<file path="src/rtl/rx_ld_buf.sv">
// Per-lane deskew buffer: captures lane words from the first AM after lock,
// flags half-full for the deskew controller and serves common reads.
module rx_ld_buf #(
    parameter int DW   = 66,
    parameter int AW   = 4,
    parameter int HALF = 8
) (
    input  logic          i_clk,
    input  logic          i_rst,
    input  logic          i_clr_n,
    input  logic          i_lden,
    input  logic          i_am_locked,
    input  logic          i_vld,
    input  logic [DW-1:0] i_data,
    input  logic          i_is_am,
    input  logic          i_rd_en,
    output logic [DW-1:0] o_data,
    output logic          o_is_am,
    output logic          o_rd_vld,
    output logic          o_wr_half_full_reg,
    output logic          o_flow,
    output logic          o_wr_act,
    output logic [AW:0]   o_level
);
    localparam int DEPTH = 2 ** AW;

    typedef enum logic [1:0] {ST_IDLE, ST_WRITE, ST_FLOW} state_t;

    state_t        state_q, state_d;
    logic [AW:0]   wr_ptr_q, wr_ptr_d, rd_ptr_q, rd_ptr_d;
    logic [AW:0]   level, level_d, level_q;
    logic [DW:0]   mem_q [DEPTH];
    logic [DW:0]   rd_word;
    logic [DW-1:0] data_q, data_d;
    logic          is_am_q, is_am_d, rd_vld_q, rd_vld_d, hf_q, hf_d;
    logic          clear, full, empty, wr, rd, ovf, unf;

    assign clear   = !i_clr_n || !i_lden || !i_am_locked;
    assign level   = wr_ptr_q - rd_ptr_q;
    assign full    = (level == (AW+1)'(DEPTH));
    assign empty   = (level == '0);
    assign rd_word = mem_q[rd_ptr_q[AW-1:0]];

    always_comb begin
        state_d  = state_q;
        wr       = 1'b0;
        rd       = 1'b0;
        ovf      = 1'b0;
        unf      = 1'b0;
        case (state_q)
            ST_IDLE: begin
                if (i_vld && i_is_am) begin
                    wr      = 1'b1;
                    state_d = ST_WRITE;
                end
            end
            ST_WRITE: begin
                unf = i_rd_en && empty;
                ovf = i_vld && full && !i_rd_en;
                // The faulting cycle moves neither pointer, so the level
                // shown in FLOW is the level at the moment of the fault.
                if (unf || ovf) begin
                    state_d = ST_FLOW;
                end else begin
                    wr = i_vld;
                    rd = i_rd_en && !empty;
                end
            end
            ST_FLOW: state_d = ST_FLOW;
            default: state_d = ST_IDLE;
        endcase
        if (clear) begin
            state_d = ST_IDLE;
            wr      = 1'b0;
            rd      = 1'b0;
        end

        wr_ptr_d = clear ? '0 : wr_ptr_q + {{AW{1'b0}}, wr};
        rd_ptr_d = clear ? '0 : rd_ptr_q + {{AW{1'b0}}, rd};
        level_d  = wr_ptr_d - rd_ptr_d;

        rd_vld_d = rd;
        is_am_d  = rd && rd_word[DW];
        data_d   = clear ? '0 : (rd ? rd_word[DW-1:0] : data_q);
        hf_d     = !clear && (hf_q || (state_d == ST_WRITE && level_d >= (AW+1)'(HALF)));
    end

    always_ff @(posedge i_clk or posedge i_rst) begin
        if (i_rst) begin
            state_q  <= ST_IDLE;
            wr_ptr_q <= '0;
            rd_ptr_q <= '0;
            level_q  <= '0;
            data_q   <= '0;
            is_am_q  <= 1'b0;
            rd_vld_q <= 1'b0;
            hf_q     <= 1'b0;
        end else begin
            state_q  <= state_d;
            wr_ptr_q <= wr_ptr_d;
            rd_ptr_q <= rd_ptr_d;
            level_q  <= level_d;
            data_q   <= data_d;
            is_am_q  <= is_am_d;
            rd_vld_q <= rd_vld_d;
            hf_q     <= hf_d;
        end
    end

    always_ff @(posedge i_clk) begin
        if (wr) begin
            mem_q[wr_ptr_q[AW-1:0]] <= {i_is_am, i_data};
        end
    end

    assign o_data             = data_q;
    assign o_is_am            = is_am_q;
    assign o_rd_vld           = rd_vld_q;
    assign o_wr_half_full_reg = hf_q;
    assign o_flow             = (state_q == ST_FLOW);
    assign o_wr_act           = (state_q == ST_WRITE);
    assign o_level            = level_q;
endmodule

</file>
<file path="config.mk">
export PLATFORM = asap7
export DESIGN_NAME = rx_ld_buf
export DESIGN_NICKNAME = d
export VERILOG_FILES = /design/src/rtl/rx_ld_buf.sv
export SDC_FILE = /design/constraint.sdc
export NUM_CORES = 1
export LEC_CHECK = 0
export BUFFER_PORTS_ARGS = -buffer_cell BUFx2_ASAP7_75t_R
export CORE_ASPECT_RATIO = 1.1
export CORE_MARGIN = 1
export CORE_UTILIZATION = 65
export CORNER = WC
export DETAILED_ROUTE_END_ITERATION = 7
export PLACE_DENSITY = 0.85
export SYNTH_ARGS = -nofsm -noshare
export SYNTH_HDL_FRONTEND = slang
export SYNTH_SLANG_ARGS = --single-unit
</file>
<file path="constraint.sdc">
# times in ps, capacitances in fF
create_clock -name i_clk -period 2850 [get_ports i_clk]
set_input_delay 427.5 -clock i_clk [delete_from_list [all_inputs] [get_ports i_clk]]
set_output_delay 427.5 -clock i_clk [all_outputs]
set_load 2 [all_outputs]
</file>
# Yosys cells after proc, flatten, opt, wreduce, memory -nomap -nowiden
# Memories as Yosys holds them, arrays and structs flattened.
# Cells that the tools add are included.
# classes
n_addsub	4
n_lt_le_gt_ge	1
n_eq_ne	4
muxes	17
reduce_logical	21
# ops
op	count
$mux 66	2
$add 5x1->5	2
$mux 5	2
$sub 5x5->5	2
$logic_and 1x1->1	8
$mux 1	8
$logic_not 1->1	6
$mux 2	3
$pmux 2 s3	1
$eq 5x5->1 const B	1
$ge 5x4->1 const B	1
$logic_not 5->1	1
$eq 2x1->1 const B	2
$logic_or 1x1->1	4
$eq 2x2->1 const B	1
$logic_not 2->1	1
$pmux 1 s2	1
$reduce_bool 2->1	1
# totals
register_bits	86
mem_bits_rw	1072
inputBits	74
output_inout_bits	76
word_cells	56
n_memories	1
# memory_table
memory	depth	width	rd	rd_clocked_by_memory_dff	write_ports	line	text
mem_q	16	67	1	0	1	32	logic [DW:0] mem_q [DEPTH];

# Depth between registers and ports, before layout
# Gate-level depths: netlist of the first run.
# logic_depth
depth_word	15
ltp_mapped	24
ltp_nobuf	19

# Worst setup path after synthesis of the first run
# Ideal clock, no wire load.
# synth_path
path_kind	register to register
start	register rd_ptr_q[1]
end	register hf_q (netlist: o_wr_half_full_reg)
setup_time_ps	34.8
arrival_ps	1128.6
required_ps	2815.2
setup_slack_ps	1686.6
stages_incl_launch_ff	23
path_buffers	5
period_less_slack_ps	1163.4
cell_sequence	DFFASRHQNx1 > INVx1 > BUFx2 > BUFx2 > BUFx2 > BUFx2 > MAJx2 > MAJx2 > FAx1 > XNOR2x1 > XNOR2x2 > OA211x2 > OR2x2 > AO21x1 > BUFx3 > AND3x1 > OR3x1 > AND2x2 > FAx1 > OA21x2 > OA31x2 > XNOR2x1 > OA31x2
# synth_between
word_cells_on_any_way	28
classes_between	4 x add/sub; 1 x order compare; 2 x eq/ne; 11 x mux; 10 x reduce/logical
# synth_lines
item	line	text
from (decl)	30	logic [AW:0] wr_ptr_q, wr_ptr_d, rd_ptr_q, rd_ptr_d;
from (signal assigned)	101	rd_ptr_q <= rd_ptr_d;
$sub 5x5->5 *	39	assign level = wr_ptr_q - rd_ptr_q;
$eq 5x5->1	40	assign full = (level == (AW+1)'(DEPTH));
$logic_and 1x1->1 (2 in a row)	59	ovf = i_vld && full && !i_rd_en;
$logic_or 1x1->1 *	62	if (unf || ovf) begin
$mux 2 *	62	
$pmux 2 s3 *	50	case (state_q)
$mux 2 *	72	if (clear) begin
named net state_d[0]	29	state_t state_q, state_d;
$eq 2x1->1 *	85	hf_d = !clear && (hf_q || (state_d == ST_WRITE && level_d >= (AW+1)'(HALF)));
$logic_and 1x1->1 *	85	
$logic_or 1x1->1 *	85	
$logic_and 1x1->1 *	85	
named net hf_d	35	logic is_am_q, is_am_d, rd_vld_q, rd_vld_d, hf_q, hf_d;
to (signal assigned)	97	hf_q <= 1'b0;
to (signal assigned)	106	hf_q <= hf_d;
to (decl)	35	
# The timed path passes the listed nets; every way through them passes the cells marked *.
# A chain may end at the register's enable or synchronous reset.

# Worst setup path after layout of the first run
# layout_path
start	register rd_ptr_q[0]
end	register data_q[64] (netlist: o_data[64])
# layout_between
elab_chain_cells	9
word_cells_on_any_way	16
classes_between	1 x add/sub; 1 x eq/ne; 5 x mux; 8 x reduce/logical; 1 x memory
# layout_lines
item	line	text
$sub 5x5->5	39	
$eq 5x5->1	40	
$logic_and 1x1->1 (2 in a row)	59	
$logic_or 1x1->1	62	
$mux 1	62	
$mux 1	50	
$mux 1	72	
$reduce_bool 2->1 (no source line)	-	
to (signal assigned)	103	data_q <= data_d;
to (decl)	34	logic [DW-1:0] data_q, data_d;
# Parallel ways exist; a longest one is shown, timed or not. The select of a mux whose other input is x is not followed.

==> results of run 1 <==
## layer usage
metal	routed length (um)	global-route usage, %	vias to the layer above
M1	-	-	19800
M2	5580	31.8	28100
M3	8220	30.5	3039
M4	1700	2.15	260
M5	312	2.12	6
M6	11	0	2
M7	0	0	-
## worst max path at each step
stage | start | endpoint | cells past startpoint | slack [ps]
after floorplan | rd_ptr_q[1]$_DFF_PP0_ | o_wr_half_full_reg$_DFF_PP0_ | 22 | 1687
after global placement | i_clr_n | mem_q[8][58]$_DFFE_PP_ | 11 | 1528
after detailed placement | i_am_locked | mem_q[8][64]$_DFFE_PP_ | 11 | 1518
after CTS | rd_ptr_q[0]$_DFF_PP0_ | o_data[64]$_DFFE_PP0P_ | 12 | 1553
after global routing | rd_ptr_q[0]$_DFF_PP0_ | o_data[64]$_DFFE_PP0P_ | 12 | 1501
final | rd_ptr_q[0]$_DFF_PP0_ | o_data[64]$_DFFE_PP0P_ | 12 | 1548
## critical path: stages (launching register included)
cell	delay, ps
DFFASRHQNx1_ASAP7_75t_R	120
BUFx5_ASAP7_75t_R	101
BUFx5_ASAP7_75t_R	143
BUFx5_ASAP7_75t_R	144
BUFx5_ASAP7_75t_R	153
BUFx3_ASAP7_75t_R	132
BUFx3_ASAP7_75t_R	144
NAND2x1_ASAP7_75t_R	28
OA211x2_ASAP7_75t_R	59
OR3x1_ASAP7_75t_R	46
OA211x2_ASAP7_75t_R	54
OA21x2_ASAP7_75t_R	38
AO21x1_ASAP7_75t_R	34
## power breakdown
group / internal [mW] / total, mW / switching (mW)
sequential: 0.375 / 0.384 / 0.00508
combinational: 0.0229 / 0.0470 / 0.0178
clock: 0.155 / 0.288 / 0.132
total: 0.553 / 0.719 / 0.155
## logic make-up after synthesis
logic type | after synthesis | share of synthesized area, %
simple gates | 1887 | 21.3
other cells | 1 | 0.00562
fa+ha+maj | 5 | 0.112
compound gates | 2032 | 25.5
flops | 1158 | 44.4
xor+xnor | 15 | 0.313
buf+inv | 1069 | 8.45
## through the flow
| stage | cell area [um2] | hold WS [ps] | power (mW) | worst slack (ps) | utilization [%] |
|---|---|---|---|---|---|
| 3_3_place_gp | 767 | 97.0 | 0.442 | 1528 | 64.3 |
| 4_1_cts | 796 | 99.4 | 0.718 | 1553 | 66.8 |
| 5_1_grt | 796 | 103 | 0.731 | 1501 | 66.8 |
| 6_report | 796 | 99.0 | 0.719 | 1548 | 66.8 |
| 3_5_place_dp | 767 | 99.0 | 0.443 | 1518 | 64.3 |
| 2_1_floorplan | 782 | 94.6 | 0.437 | 1687 | - |
## layout make-up
| class | count | area (um2) | share of cell area, % |
|---|---|---|---|
| clock inverter | 14 | 2.27 | 0.286 |
| sequential | 1158 | 345 | 43.4 |
| tie | 86 | 3.76 | 0.473 |
| inverter | 503 | 22.2 | 2.80 |
| clock buffer | 102 | 26.4 | 3.32 |
| timing repair buffer | 225 | 19.0 | 2.39 |
| tap | 336 | 9.80 | 1.23 |
| multi-input combinational | 3939 | 367 | 46.1 |
## Yosys cell counts, drive strengths merged (5+ instances only)
master / n
INV: 503
XNOR2: 9
XOR2: 6
NOR2: 1015
OA211: 499
OA21: 158
NAND2: 419
BUF: 566
AND4: 5
DFFASRHQN: 86
OAI21: 105
AND3: 61
AO21: 1265
DFFHQN: 1072
OR3: 165
AND2: 210
==> metrics.txt, run 1 <==
# TYPE chip_impl_metric gauge
chip_impl_info{name="startpoint_type",value="register"} 1
chip_impl_info{name="critical_path.endpoint_type",value="register"} 1
chip_impl_metric{name="worstMarginPinSlew",unit="ps"} 298
chip_impl_info{name="run_status",value="completed"} 1
chip_impl_metric{name="netlist_area",unit="um2"} 778
chip_impl_metric{name="cts_inserted_buffers",unit=""} 61
chip_impl_metric{name="r2r_setup_slack",unit="ps"} 1548
chip_impl_metric{name="worst_hold_path_stage_count",unit=""} 2
chip_impl_metric{name="post-route-min-period",unit="ps"} 1302
chip_impl_info{name="top_flip_flop_cell_by_instance_count_after_synthesis",value="DFFHQNx1_ASAP7_75t_R"} 1
chip_impl_metric{name="cellLeakagePower",unit="nW"} 10600
chip_impl_metric{name="totalWireLength",unit="mm"} 15.8
chip_impl_metric{name="design.portCount",unit=""} 150
chip_impl_metric{name="dp.cells",unit=""} 6247
chip_impl_metric{name="clock_tree.buffer_depth",unit=""} 3
chip_impl_metric{name="core.rowCount",unit=""} 134
chip_impl_metric{name="global_route.usage.total",unit="%"} 13.8
chip_impl_metric{name="finish.cell_count_without_fillers",unit=""} 6363
chip_impl_metric{name="synth_top_cell_area_share",unit="%"} 40.2
chip_impl_info{name="most-common-layout-cells",value="1265 x AO21x1_ASAP7_75t_R, 1072 x DFFHQNx1_ASAP7_75t_R, 1015 x NOR2x1_ASAP7_75t_R, 499 x OA211x2_ASAP7_75t_R, 497 x INVx1_ASAP7_75t_R"} 1
chip_impl_metric{name="antenna_violating_nets_post_route",unit=""} 0
chip_impl_metric{name="h-tree-depth",unit=""} 2
chip_impl_metric{name="min_period_over_period",unit="%"} 45.7
chip_impl_metric{name="share_of_cells_above_drive_strength_1",unit="%"} 20.5
chip_impl_metric{name="number_of_distinct_standard_cells_referenced_by_the_synthesized_netlist",unit=""} 31
chip_impl_metric{name="depth_of_the_worst_register_to_register_path",unit=""} 12
chip_impl_metric{name="detailed_route_via_count",unit=""} 51200
chip_impl_info{name="worst-setup-path-type",value="reg2reg"} 1
chip_impl_metric{name="timing.final.max_slew_violations",unit=""} 0
chip_impl_metric{name="post_cts_setup_driven_buffer_insertion_count",unit=""} 0
chip_impl_metric{name="gp_congestion",unit=""} 0.560
chip_impl_info{name="tritoncts",value="built"} 1
chip_impl_info{name="final_common_cell",value="AO21x1_ASAP7_75t_R"} 1
chip_impl_metric{name="fmaxAchievable",unit="MHz"} 768
chip_impl_info{name="rsz0062_at_grt",value="false"} 1
chip_impl_metric{name="irDropWorstVdd",unit="uV"} 630
chip_impl_metric{name="chipHeight",unit="um"} 38.3
chip_impl_metric{name="yosysWarnings",unit=""} 1
chip_impl_metric{name="timing.slew.headroom",unit="%"} 6.87
chip_impl_metric{name="wl_per_cell",unit="um"} 2.49
chip_impl_metric{name="critical_path_peak_fanout",unit=""} 82
chip_impl_metric{name="placement.io_buffers",unit=""} 149
chip_impl_metric{name="drt-pass1-iter-count",unit=""} 4
chip_impl_metric{name="skew",unit="ps"} 19.7
chip_impl_metric{name="power.density_cell_area",unit="nW/um2"} 903
chip_impl_metric{name="mean_area_per_synthesized_cell",unit="um2"} 0.126
chip_impl_info{name="min-delay-path-class",value="reg2reg"} 1
chip_impl_metric{name="final-hold-violation-count",unit=""} 0
chip_impl_metric{name="worst-endpoint-required",unit="ps"} 2991
chip_impl_metric{name="ys_seq_area_share",unit="%"} 44.4
chip_impl_info{name="r2r_path_end",value="o_data[64]$_DFFE_PP0P_"} 1
chip_impl_metric{name="netlist_instances",unit=""} 6167
chip_impl_metric{name="die_width",unit="um"} 35.0
chip_impl_info{name="hold_start",value="mem_q[15][66]$_DFFE_PP_"} 1
chip_impl_metric{name="area_growth",unit="%"} 2.29
chip_impl_metric{name="first_global_vias",unit=""} 46100
chip_impl_metric{name="fillers",unit=""} 5905
chip_impl_metric{name="maximum_number_of_pins_on_one_net_before_global_route_repair",unit=""} 103
chip_impl_metric{name="largest_register_ff_count",unit=""} 1072
chip_impl_metric{name="cp.arrival",unit="ps"} 1443
chip_impl_metric{name="holdBufCountCts",unit=""} 0
chip_impl_metric{name="initial_utilization",unit="%"} 65.3
chip_impl_info{name="yosysTopAreaCell",value="DFFHQNx1_ASAP7_75t_R"} 1
chip_impl_metric{name="drt_iter0_drc",unit=""} 1395
chip_impl_metric{name="tritoncts_num_sinks",unit=""} 1158
chip_impl_metric{name="design.core.area",unit="um2"} 1190
chip_impl_metric{name="place.detailed.hpwl",unit="mm"} 9.00
chip_impl_metric{name="die_area",unit="um2"} 1340
chip_impl_metric{name="cts_repair_resize_count",unit=""} 0
chip_impl_metric{name="antennaDiodeCount",unit=""} 0
chip_impl_info{name="netlist_top_cells_area",value="DFFHQNx1_ASAP7_75t_R 40%, AO21x1_ASAP7_75t_R 14%, NOR2x1_ASAP7_75t_R 11%"} 1
chip_impl_metric{name="setup_tns",unit="ps"} 0
chip_impl_info{name="root_buffer",value="BUFx8_ASAP7_75t_R"} 1
chip_impl_metric{name="grt.overflow.total",unit=""} 0
chip_impl_info{name="worstHoldEndpoint",value="mem_q[15][66]$_DFFE_PP_"} 1
chip_impl_metric{name="worstSkewPairLatency",unit="ps"} 163
chip_impl_metric{name="post_drt_via_cell_ratio",unit=""} 8.05
chip_impl_metric{name="path_clk_slew",unit="ps"} 27
chip_impl_metric{name="final-setup-viol-count",unit=""} 0
chip_impl_metric{name="grt_first_pass_wirelength",unit="mm"} 24.2
chip_impl_metric{name="ys_seq_elements",unit=""} 1158
chip_impl_metric{name="num-nets-final",unit=""} 6051
chip_impl_info{name="timing.rr.start",value="rd_ptr_q[0]$_DFF_PP0_"} 1
chip_impl_metric{name="post-route-drc-count",unit=""} 0
chip_impl_metric{name="synth_async_sr_flop_share",unit="%"} 7.43
chip_impl_metric{name="number_of_max_capacitance_violations_reported",unit=""} 0
Note: power is estimated with default switching activity, not from simulation.
==> run 2, diff against run 1 <==
ABC_AREA = 1   (was unset)
CORE_UTILIZATION = 56   (was 65)
PLACE_DENSITY = 0.78   (was 0.85)
clock period = 1124 ps   (was 2850 ps; I/O delays follow)
==> metrics.txt, run 2 <==
# TYPE chip_impl_metric gauge
chip_impl_metric{name="fillers",unit=""} 6961
chip_impl_metric{name="clock_tree.buffer_depth",unit=""} 3
chip_impl_metric{name="setup_tns",unit="ps"} 0
chip_impl_metric{name="detailed_route_via_count",unit=""} 51400
chip_impl_metric{name="cp.arrival",unit="ps"} 1199
chip_impl_info{name="yosys-top-cells-count",value="1430 x AO21x1_ASAP7_75t_R, 1372 x NOR2x1_ASAP7_75t_R, 1072 x DFFHQNx1_ASAP7_75t_R"} 1
chip_impl_metric{name="min_period_over_period",unit="%"} 95.6
chip_impl_metric{name="critical_path_peak_fanout",unit=""} 10
chip_impl_metric{name="worst-endpoint-required",unit="ps"} 1249
chip_impl_metric{name="netlist_area",unit="um2"} 771
chip_impl_metric{name="design.core.area",unit="um2"} 1360
chip_impl_metric{name="wl_per_cell",unit="um"} 2.65
chip_impl_metric{name="worstSkewPairLatency",unit="ps"} 166
chip_impl_metric{name="post-route-drc-count",unit=""} 0
chip_impl_metric{name="number_of_max_capacitance_violations_reported",unit=""} 0
chip_impl_info{name="final_common_cell",value="AO21x1_ASAP7_75t_R"} 1
chip_impl_metric{name="holdBufCountCts",unit=""} 0
chip_impl_metric{name="final-hold-violation-count",unit=""} 0
chip_impl_info{name="worst-setup-path-type",value="reg2reg"} 1
chip_impl_metric{name="tritoncts_num_sinks",unit=""} 1158
chip_impl_info{name="netlist_top_cells_area",value="DFFHQNx1_ASAP7_75t_R 41%, AO21x1_ASAP7_75t_R 16%, NOR2x1_ASAP7_75t_R 16%"} 1
chip_impl_metric{name="final-setup-viol-count",unit=""} 0
chip_impl_metric{name="global_route.usage.total",unit="%"} 12.7
chip_impl_metric{name="totalWireLength",unit="mm"} 16.6
chip_impl_metric{name="largest_register_ff_count",unit=""} 1072
chip_impl_metric{name="h-tree-depth",unit=""} 2
chip_impl_metric{name="worstMarginPinSlew",unit="ps"} 305
chip_impl_info{name="min-delay-path-class",value="in2async"} 1
chip_impl_metric{name="cts_inserted_buffers",unit=""} 60
chip_impl_metric{name="first_global_vias",unit=""} 45700
chip_impl_metric{name="gp_congestion",unit=""} 0.575
chip_impl_metric{name="placement.io_buffers",unit=""} 149
chip_impl_metric{name="antennaDiodeCount",unit=""} 0
chip_impl_metric{name="place.detailed.hpwl",unit="mm"} 9.41
chip_impl_metric{name="mean_area_per_synthesized_cell",unit="um2"} 0.127
chip_impl_metric{name="grt_first_pass_wirelength",unit="mm"} 25.2
chip_impl_metric{name="initial_utilization",unit="%"} 56.6
chip_impl_metric{name="totalPowerFinal",unit="mW"} 1.77
chip_impl_metric{name="synth_top_cell_area_share",unit="%"} 40.5
chip_impl_metric{name="skew",unit="ps"} 20.1
chip_impl_metric{name="design.portCount",unit=""} 150
chip_impl_metric{name="netlist_instances",unit=""} 6058
chip_impl_info{name="rsz0062_at_grt",value="false"} 1
chip_impl_metric{name="area_growth",unit="%"} 2.08
chip_impl_metric{name="core.rowCount",unit=""} 143
chip_impl_metric{name="number_of_distinct_standard_cells_referenced_by_the_synthesized_netlist",unit=""} 34
chip_impl_metric{name="timing.final.max_slew_violations",unit=""} 0
chip_impl_metric{name="critPathMaxStageDelay",unit="ps"} 139
chip_impl_info{name="top_flip_flop_cell_by_instance_count_after_synthesis",value="DFFHQNx1_ASAP7_75t_R"} 1
chip_impl_metric{name="die_area",unit="um2"} 1530
chip_impl_metric{name="cellLeakagePower",unit="nW"} 10300
chip_impl_metric{name="synth_async_sr_flop_share",unit="%"} 7.43
chip_impl_info{name="most-common-layout-cells",value="1430 x AO21x1_ASAP7_75t_R, 1372 x NOR2x1_ASAP7_75t_R, 1072 x DFFHQNx1_ASAP7_75t_R, 280 x INVx1_ASAP7_75t_R, 252 x AOI21x1_ASAP7_75t_R"} 1
chip_impl_metric{name="final_critical_path_setup_slack",unit="ps"} 49.1
chip_impl_metric{name="irDropWorstVdd",unit="uV"} 1360
chip_impl_metric{name="share_of_cells_above_drive_strength_1",unit="%"} 14.4
chip_impl_metric{name="grt.overflow.total",unit=""} 0
chip_impl_metric{name="drt-pass1-iter-count",unit=""} 4
chip_impl_metric{name="timing.slew.headroom",unit="%"} 4.55
chip_impl_info{name="startpoint_type",value="register"} 1
chip_impl_metric{name="num-nets-final",unit=""} 5916
chip_impl_metric{name="post_drt_via_cell_ratio",unit=""} 8.23
chip_impl_metric{name="path_clk_slew",unit="ps"} 30
chip_impl_metric{name="power.density_cell_area",unit="nW/um2"} 2240
chip_impl_metric{name="antenna_violating_nets_post_route",unit=""} 0
chip_impl_metric{name="dp_worst_setup_slack",unit="ps"} 39.5
chip_impl_metric{name="fmaxAchievable",unit="MHz"} 930
chip_impl_metric{name="post-route-min-period",unit="ps"} 1075
chip_impl_metric{name="depth_of_the_worst_register_to_register_path",unit=""} 25
chip_impl_info{name="root_buffer",value="BUFx8_ASAP7_75t_R"} 1
chip_impl_metric{name="r2r_setup_slack",unit="ps"} 49
chip_impl_info{name="cpMaxStageDelayCell",value="DFFASRHQNx1_ASAP7_75t_R"} 1
chip_impl_info{name="run_status",value="completed"} 1
chip_impl_metric{name="chipHeight",unit="um"} 40.9
chip_impl_metric{name="maximum_number_of_pins_on_one_net_before_global_route_repair",unit=""} 98
chip_impl_info{name="yosysTopAreaCell",value="DFFHQNx1_ASAP7_75t_R"} 1
chip_impl_info{name="post-synth-top-count-cell",value="AO21x1_ASAP7_75t_R"} 1
chip_impl_metric{name="ys_seq_area_share",unit="%"} 44.8
chip_impl_metric{name="yosysWarnings",unit=""} 1
chip_impl_info{name="critical_path.endpoint_type",value="register"} 1
chip_impl_metric{name="ys_seq_elements",unit=""} 1158
chip_impl_info{name="tritoncts",value="built"} 1
chip_impl_metric{name="drt_iter0_drc",unit=""} 1210
chip_impl_metric{name="die_width",unit="um"} 37.4
[run 2: cell count changes in the layout (fill, tap and decap cells not counted), moves of 68 or more]
cell | previous run | this run
OA211x2_ASAP7_75t_R | 499 | 92
NOR2x1_ASAP7_75t_R | 1015 | 1372
NAND2x1_ASAP7_75t_R | 418 | 76
AOI21x1_ASAP7_75t_R | 2 | 252
INVx1_ASAP7_75t_R | 497 | 280
AO21x1_ASAP7_75t_R | 1265 | 1430
OAI21x1_ASAP7_75t_R | 105 | 15
AO32x1_ASAP7_75t_R | 0 | 84
OR3x1_ASAP7_75t_R | 165 | 238
OA21x2_ASAP7_75t_R | 158 | 226
[run 2: final cells by class]
class	count	area [um2]	area share (%)
clock buffers	96	23.9	3.04
clock inverters	17	1.49	0.189
inverters	293	13.3	1.69
multi-input cells	3993	368	46.7
flip-flops and latches	1158	345	43.8
well taps	358	10.4	1.33
tie cells	86	3.76	0.478
repair buffers	247	21.3	2.71
[run 2: worst max-delay path: cells and delay by family (launching register included)]
family | cells | cell delay [ps]
simple gates | 8 | 317
compound gates | 10 | 289
buf+inv | 5 | 143
fa+ha+maj | 2 | 143
flops | 1 | 139
[run 2: cell families after synthesis]
kind of cell / after synthesis / share of synthesized area, %
compound gates: 2102 / 26.0
other cells: 1 / 0.00567
xor+xnor: 4 / 0.0832
buf+inv: 906 / 7.54
fa+ha+maj: 3 / 0.0794
simple gates: 1884 / 21.6
flops: 1158 / 44.8
[run 2: through the flow]
step,instance area (um2),util [%],hold slack (ps),instances
6_report,787,57.7,43.3,6248
5_1_grt,787,57.7,34.9,6248
4_1_cts,787,57.7,37.2,6247
3_5_place_dp,762,55.9,95.7,6134
3_3_place_gp,762,55.9,95.7,6134
2_1_floorplan,775,-,81.4,6143
[run 2: routing by layer]
layer | wire length [um] | vias up | part of all wire [%] | GRT usage [%]
M7 | 0 | - | 0 | 0
M6 | 6 | 0 | 0.036 | 0
M5 | 300 | 2 | 1.8 | 1.67
M4 | 1980 | 235 | 12 | 2.24
M3 | 8130 | 3240 | 49 | 26.6
M2 | 6170 | 28500 | 37 | 31.2
M1 | - | 19400 | - | -
[run 2: path summary, 6_finish.rpt]
kind,from,end
setup / recovery,wr_ptr_q[2]$_DFF_PP0_,o_wr_half_full_reg$_DFF_PP0_
hold / removal,i_rst,o_data[18]$_DFFE_PP0P_
setup reg to reg,wr_ptr_q[2]$_DFF_PP0_,o_wr_half_full_reg$_DFF_PP0_
hold reg to reg,mem_q[11][36]$_DFFE_PP_,mem_q[11][36]$_DFFE_PP_
max in group asynchronous,i_rst,o_data[40]$_DFFE_PP0P_
min in group i_clk,i_data[3],mem_q[4][3]$_DFFE_PP_
[run 2: report_power, final]
group          switching, mW  internal, mW  leakage [nW]
clock network          0.329         0.353           530
logic                 0.0514        0.0616          6130
registers            0.00986         0.950          3610
total                  0.391          1.37         10300
[run 2: what timing repair did]
action / CTS / global route
setup buffers: 0 / 1
resized for setup: 0 / 0
endpoints found under the setup margin: 0 / 1
==> run 3, diff against run 2 <==
ABC_AREA = unset   (was 1)
CORE_UTILIZATION = 65   (was 56)
PLACE_DENSITY = 0.85   (was 0.78)
clock period = 1265 ps   (was 1124 ps; I/O delays follow)
==> metrics.txt, run 3 (same netlist as run 1, synthesis figures left out) <==
# TYPE chip_impl_metric gauge
chip_impl_metric{name="share_of_cells_above_drive_strength_1",unit="%"} 20.6
chip_impl_info{name="cpMaxStageDelayCell",value="BUFx2_ASAP7_75t_R"} 1
chip_impl_metric{name="antenna_violating_nets_post_route",unit=""} 0
chip_impl_metric{name="grt_first_pass_wirelength",unit="mm"} 24.3
chip_impl_metric{name="cp_num_buf_inv",unit=""} 2
chip_impl_metric{name="worstMarginPinSlew",unit="ps"} 299
chip_impl_metric{name="first_global_vias",unit=""} 46000
chip_impl_metric{name="tritoncts_num_sinks",unit=""} 1158
chip_impl_metric{name="grt.overflow.total",unit=""} 0
chip_impl_metric{name="cts_repair_resize_count",unit=""} 0
chip_impl_metric{name="depth_of_the_worst_register_to_register_path",unit=""} 13
chip_impl_metric{name="clock_tree.buffer_depth",unit=""} 3
chip_impl_metric{name="critPathMaxStageDelay",unit="ps"} 155
chip_impl_metric{name="routed-wl-m4",unit="mm"} 1.98
chip_impl_metric{name="fillers",unit=""} 6042
chip_impl_metric{name="final_critical_path_setup_slack",unit="ps"} 165
chip_impl_metric{name="area_growth",unit="%"} 2.08
chip_impl_metric{name="fmaxAchievable",unit="MHz"} 909
chip_impl_metric{name="largest_register_ff_count",unit=""} 1072
chip_impl_metric{name="m2_length",unit="mm"} 5.60
chip_impl_metric{name="r2r_setup_slack",unit="ps"} 165
chip_impl_metric{name="cellLeakagePower",unit="nW"} 10600
chip_impl_info{name="most-common-layout-cells",value="1265 x AO21x1_ASAP7_75t_R, 1072 x DFFHQNx1_ASAP7_75t_R, 1015 x NOR2x1_ASAP7_75t_R, 499 x OA211x2_ASAP7_75t_R, 497 x INVx1_ASAP7_75t_R"} 1
chip_impl_info{name="root_buffer",value="BUFx8_ASAP7_75t_R"} 1
chip_impl_metric{name="core.rowCount",unit=""} 134
chip_impl_metric{name="design.core.area",unit="um2"} 1190
chip_impl_metric{name="h-tree-depth",unit=""} 2
chip_impl_info{name="worst-setup-path-type",value="reg2reg"} 1
chip_impl_metric{name="worstSkewPairLatency",unit="ps"} 165
chip_impl_metric{name="design.portCount",unit=""} 150
chip_impl_metric{name="final-setup-viol-count",unit=""} 0
chip_impl_info{name="rsz0062_at_grt",value="false"} 1
chip_impl_info{name="worstPathCellList",value="INVx4, AND2x2, MAJx2, MAJx2, FAx1, XNOR2x1, XNOR2x2, OA211x2, OA21x2, AND3x1, BUFx2, NOR2x1, AO21x1"} 1
chip_impl_metric{name="power.density_cell_area",unit="nW/um2"} 1980
chip_impl_metric{name="antennaDiodeCount",unit=""} 0
chip_impl_metric{name="hold_ws",unit="ps"} 48.5
chip_impl_info{name="run_status",value="completed"} 1
chip_impl_info{name="startpoint_type",value="register"} 1
chip_impl_metric{name="min_period_over_period",unit="%"} 86.9
chip_impl_metric{name="die_area",unit="um2"} 1340
chip_impl_info{name="crit_top_cell",value="MAJx2_ASAP7_75t_R"} 1
chip_impl_metric{name="holdBufCountCts",unit=""} 0
chip_impl_metric{name="post_drt_via_cell_ratio",unit=""} 8.09
chip_impl_info{name="min-delay-path-class",value="in2async"} 1
chip_impl_metric{name="timing.slew.headroom",unit="%"} 6.50
chip_impl_metric{name="post-route-drc-count",unit=""} 0
chip_impl_metric{name="detailed_route_via_count",unit=""} 51600
chip_impl_info{name="route.top_layer_used",value="M6"} 1
chip_impl_metric{name="maximum_number_of_pins_on_one_net_before_global_route_repair",unit=""} 93
chip_impl_metric{name="cts_inserted_buffers",unit=""} 59
chip_impl_metric{name="drt_iter0_drc",unit=""} 1512
chip_impl_info{name="r2r_path_end",value="mem_q[3][20]$_DFFE_PP_"} 1
chip_impl_metric{name="path_clk_slew",unit="ps"} 27
chip_impl_metric{name="die_width",unit="um"} 35.0
chip_impl_metric{name="place.detailed.hpwl",unit="mm"} 8.96
chip_impl_info{name="timing.rr.start",value="rd_ptr_q[0]$_DFF_PP0_"} 1
chip_impl_metric{name="final_core_utilization",unit="%"} 66.6
chip_impl_metric{name="irDropWorstVdd",unit="uV"} 1230
chip_impl_metric{name="post_cts_setup_driven_buffer_insertion_count",unit=""} 0
chip_impl_metric{name="wl_m3",unit="mm"} 7.98
chip_impl_metric{name="drt-pass1-iter-count",unit=""} 4
chip_impl_metric{name="critical_path_peak_fanout",unit=""} 35
chip_impl_metric{name="initial_utilization",unit="%"} 65.3
chip_impl_info{name="final_common_cell",value="AO21x1_ASAP7_75t_R"} 1
chip_impl_metric{name="dp_worst_setup_slack",unit="ps"} 200
chip_impl_info{name="tritoncts",value="built"} 1
chip_impl_metric{name="totalPowerFinal",unit="mW"} 1.57
chip_impl_metric{name="totalWireLength",unit="mm"} 15.9
chip_impl_metric{name="placement.io_buffers",unit=""} 149
chip_impl_metric{name="timing.final.max_slew_violations",unit=""} 0
chip_impl_metric{name="num-nets-final",unit=""} 6061
chip_impl_metric{name="setup_tns",unit="ps"} 0
chip_impl_info{name="critical_path.endpoint_type",value="register"} 1
chip_impl_metric{name="gp_congestion",unit=""} 0.562
chip_impl_info{name="cpLargestDelayFamily",value="simple AND/OR/NAND/NOR gates"} 1
chip_impl_metric{name="cp.arrival",unit="ps"} 1243
chip_impl_metric{name="skew",unit="ps"} 20.7
chip_impl_metric{name="chipHeight",unit="um"} 38.3
chip_impl_metric{name="final-hold-violation-count",unit=""} 0
chip_impl_metric{name="global_route.usage.total",unit="%"} 13.9
chip_impl_metric{name="worst-endpoint-required",unit="ps"} 1408
chip_impl_metric{name="post-route-min-period",unit="ps"} 1100
chip_impl_metric{name="wl_per_cell",unit="um"} 2.50
chip_impl_metric{name="number_of_max_capacitance_violations_reported",unit=""} 0
==> run 3: worst reg2reg max path: stages, from the launching register on <==
cell	delay, ps
DFFASRHQNx1_ASAP7_75t_R	120
INVx4_ASAP7_75t_R	69
AND2x2_ASAP7_75t_R	56
MAJx2_ASAP7_75t_R	44
MAJx2_ASAP7_75t_R	46
FAx1_ASAP7_75t_R	57
XNOR2x1_ASAP7_75t_R	55
XNOR2x2_ASAP7_75t_R	52
OA211x2_ASAP7_75t_R	53
OA21x2_ASAP7_75t_R	126
AND3x1_ASAP7_75t_R	144
BUFx2_ASAP7_75t_R	156
NOR2x1_ASAP7_75t_R	60
AO21x1_ASAP7_75t_R	43
==> run 3: worst max path at each step <==
stage | startpoint | cells after the start | end | slack (ps)
after floorplan | rd_ptr_q[1]$_DFF_PP0_ | 22 | o_wr_half_full_reg$_DFF_PP0_ | 102
after global placement | rd_ptr_q[0]$_DFF_PP0_ | 13 | mem_q[3][6]$_DFFE_PP_ | 211
after detailed placement | rd_ptr_q[0]$_DFF_PP0_ | 13 | mem_q[3][9]$_DFFE_PP_ | 200
after CTS | rd_ptr_q[0]$_DFF_PP0_ | 13 | mem_q[3][20]$_DFFE_PP_ | 180
after global routing | rd_ptr_q[0]$_DFF_PP0_ | 13 | mem_q[3][20]$_DFFE_PP_ | 143
final | rd_ptr_q[0]$_DFF_PP0_ | 13 | mem_q[3][20]$_DFFE_PP_ | 165
==> run 3: metrics by stage <==
step / cells / instance area (um2)
after floorplan: 6252 / 782
after global placement: 6259 / 768
after detailed placement: 6259 / 768
after CTS: 6370 / 794
after global routing: 6370 / 794
final: 6370 / 794
==> run 3: layout make-up <==
cell class                 instances  area [um2]  area share, %
timing repair buffer             237        20.0           2.52
inverter                         503        22.2           2.80
tie                               86        3.76          0.474
clock buffer                      96        24.6           3.10
tap                              336        9.80           1.23
clock inverter                    15        1.43          0.180
sequential                      1158         345           43.5
multi-input combinational       3939         367           46.2
==> run 3: where the power goes <==
| group | switching, mW | internal [mW] |
|---|---|---|
| clock network | 0.292 | 0.326 |
| registers | 0.0114 | 0.845 |
| logic | 0.0368 | 0.0515 |
==> run 3: layer usage <==
layer / up-vias / global-route usage (%)
M7: - / 0
M5: 5 / 2.46
M1: 19800 / -
M4: 276 / 2.23
M3: 3393 / 29.7
M2: 28100 / 33.0
M6: 0 / 0
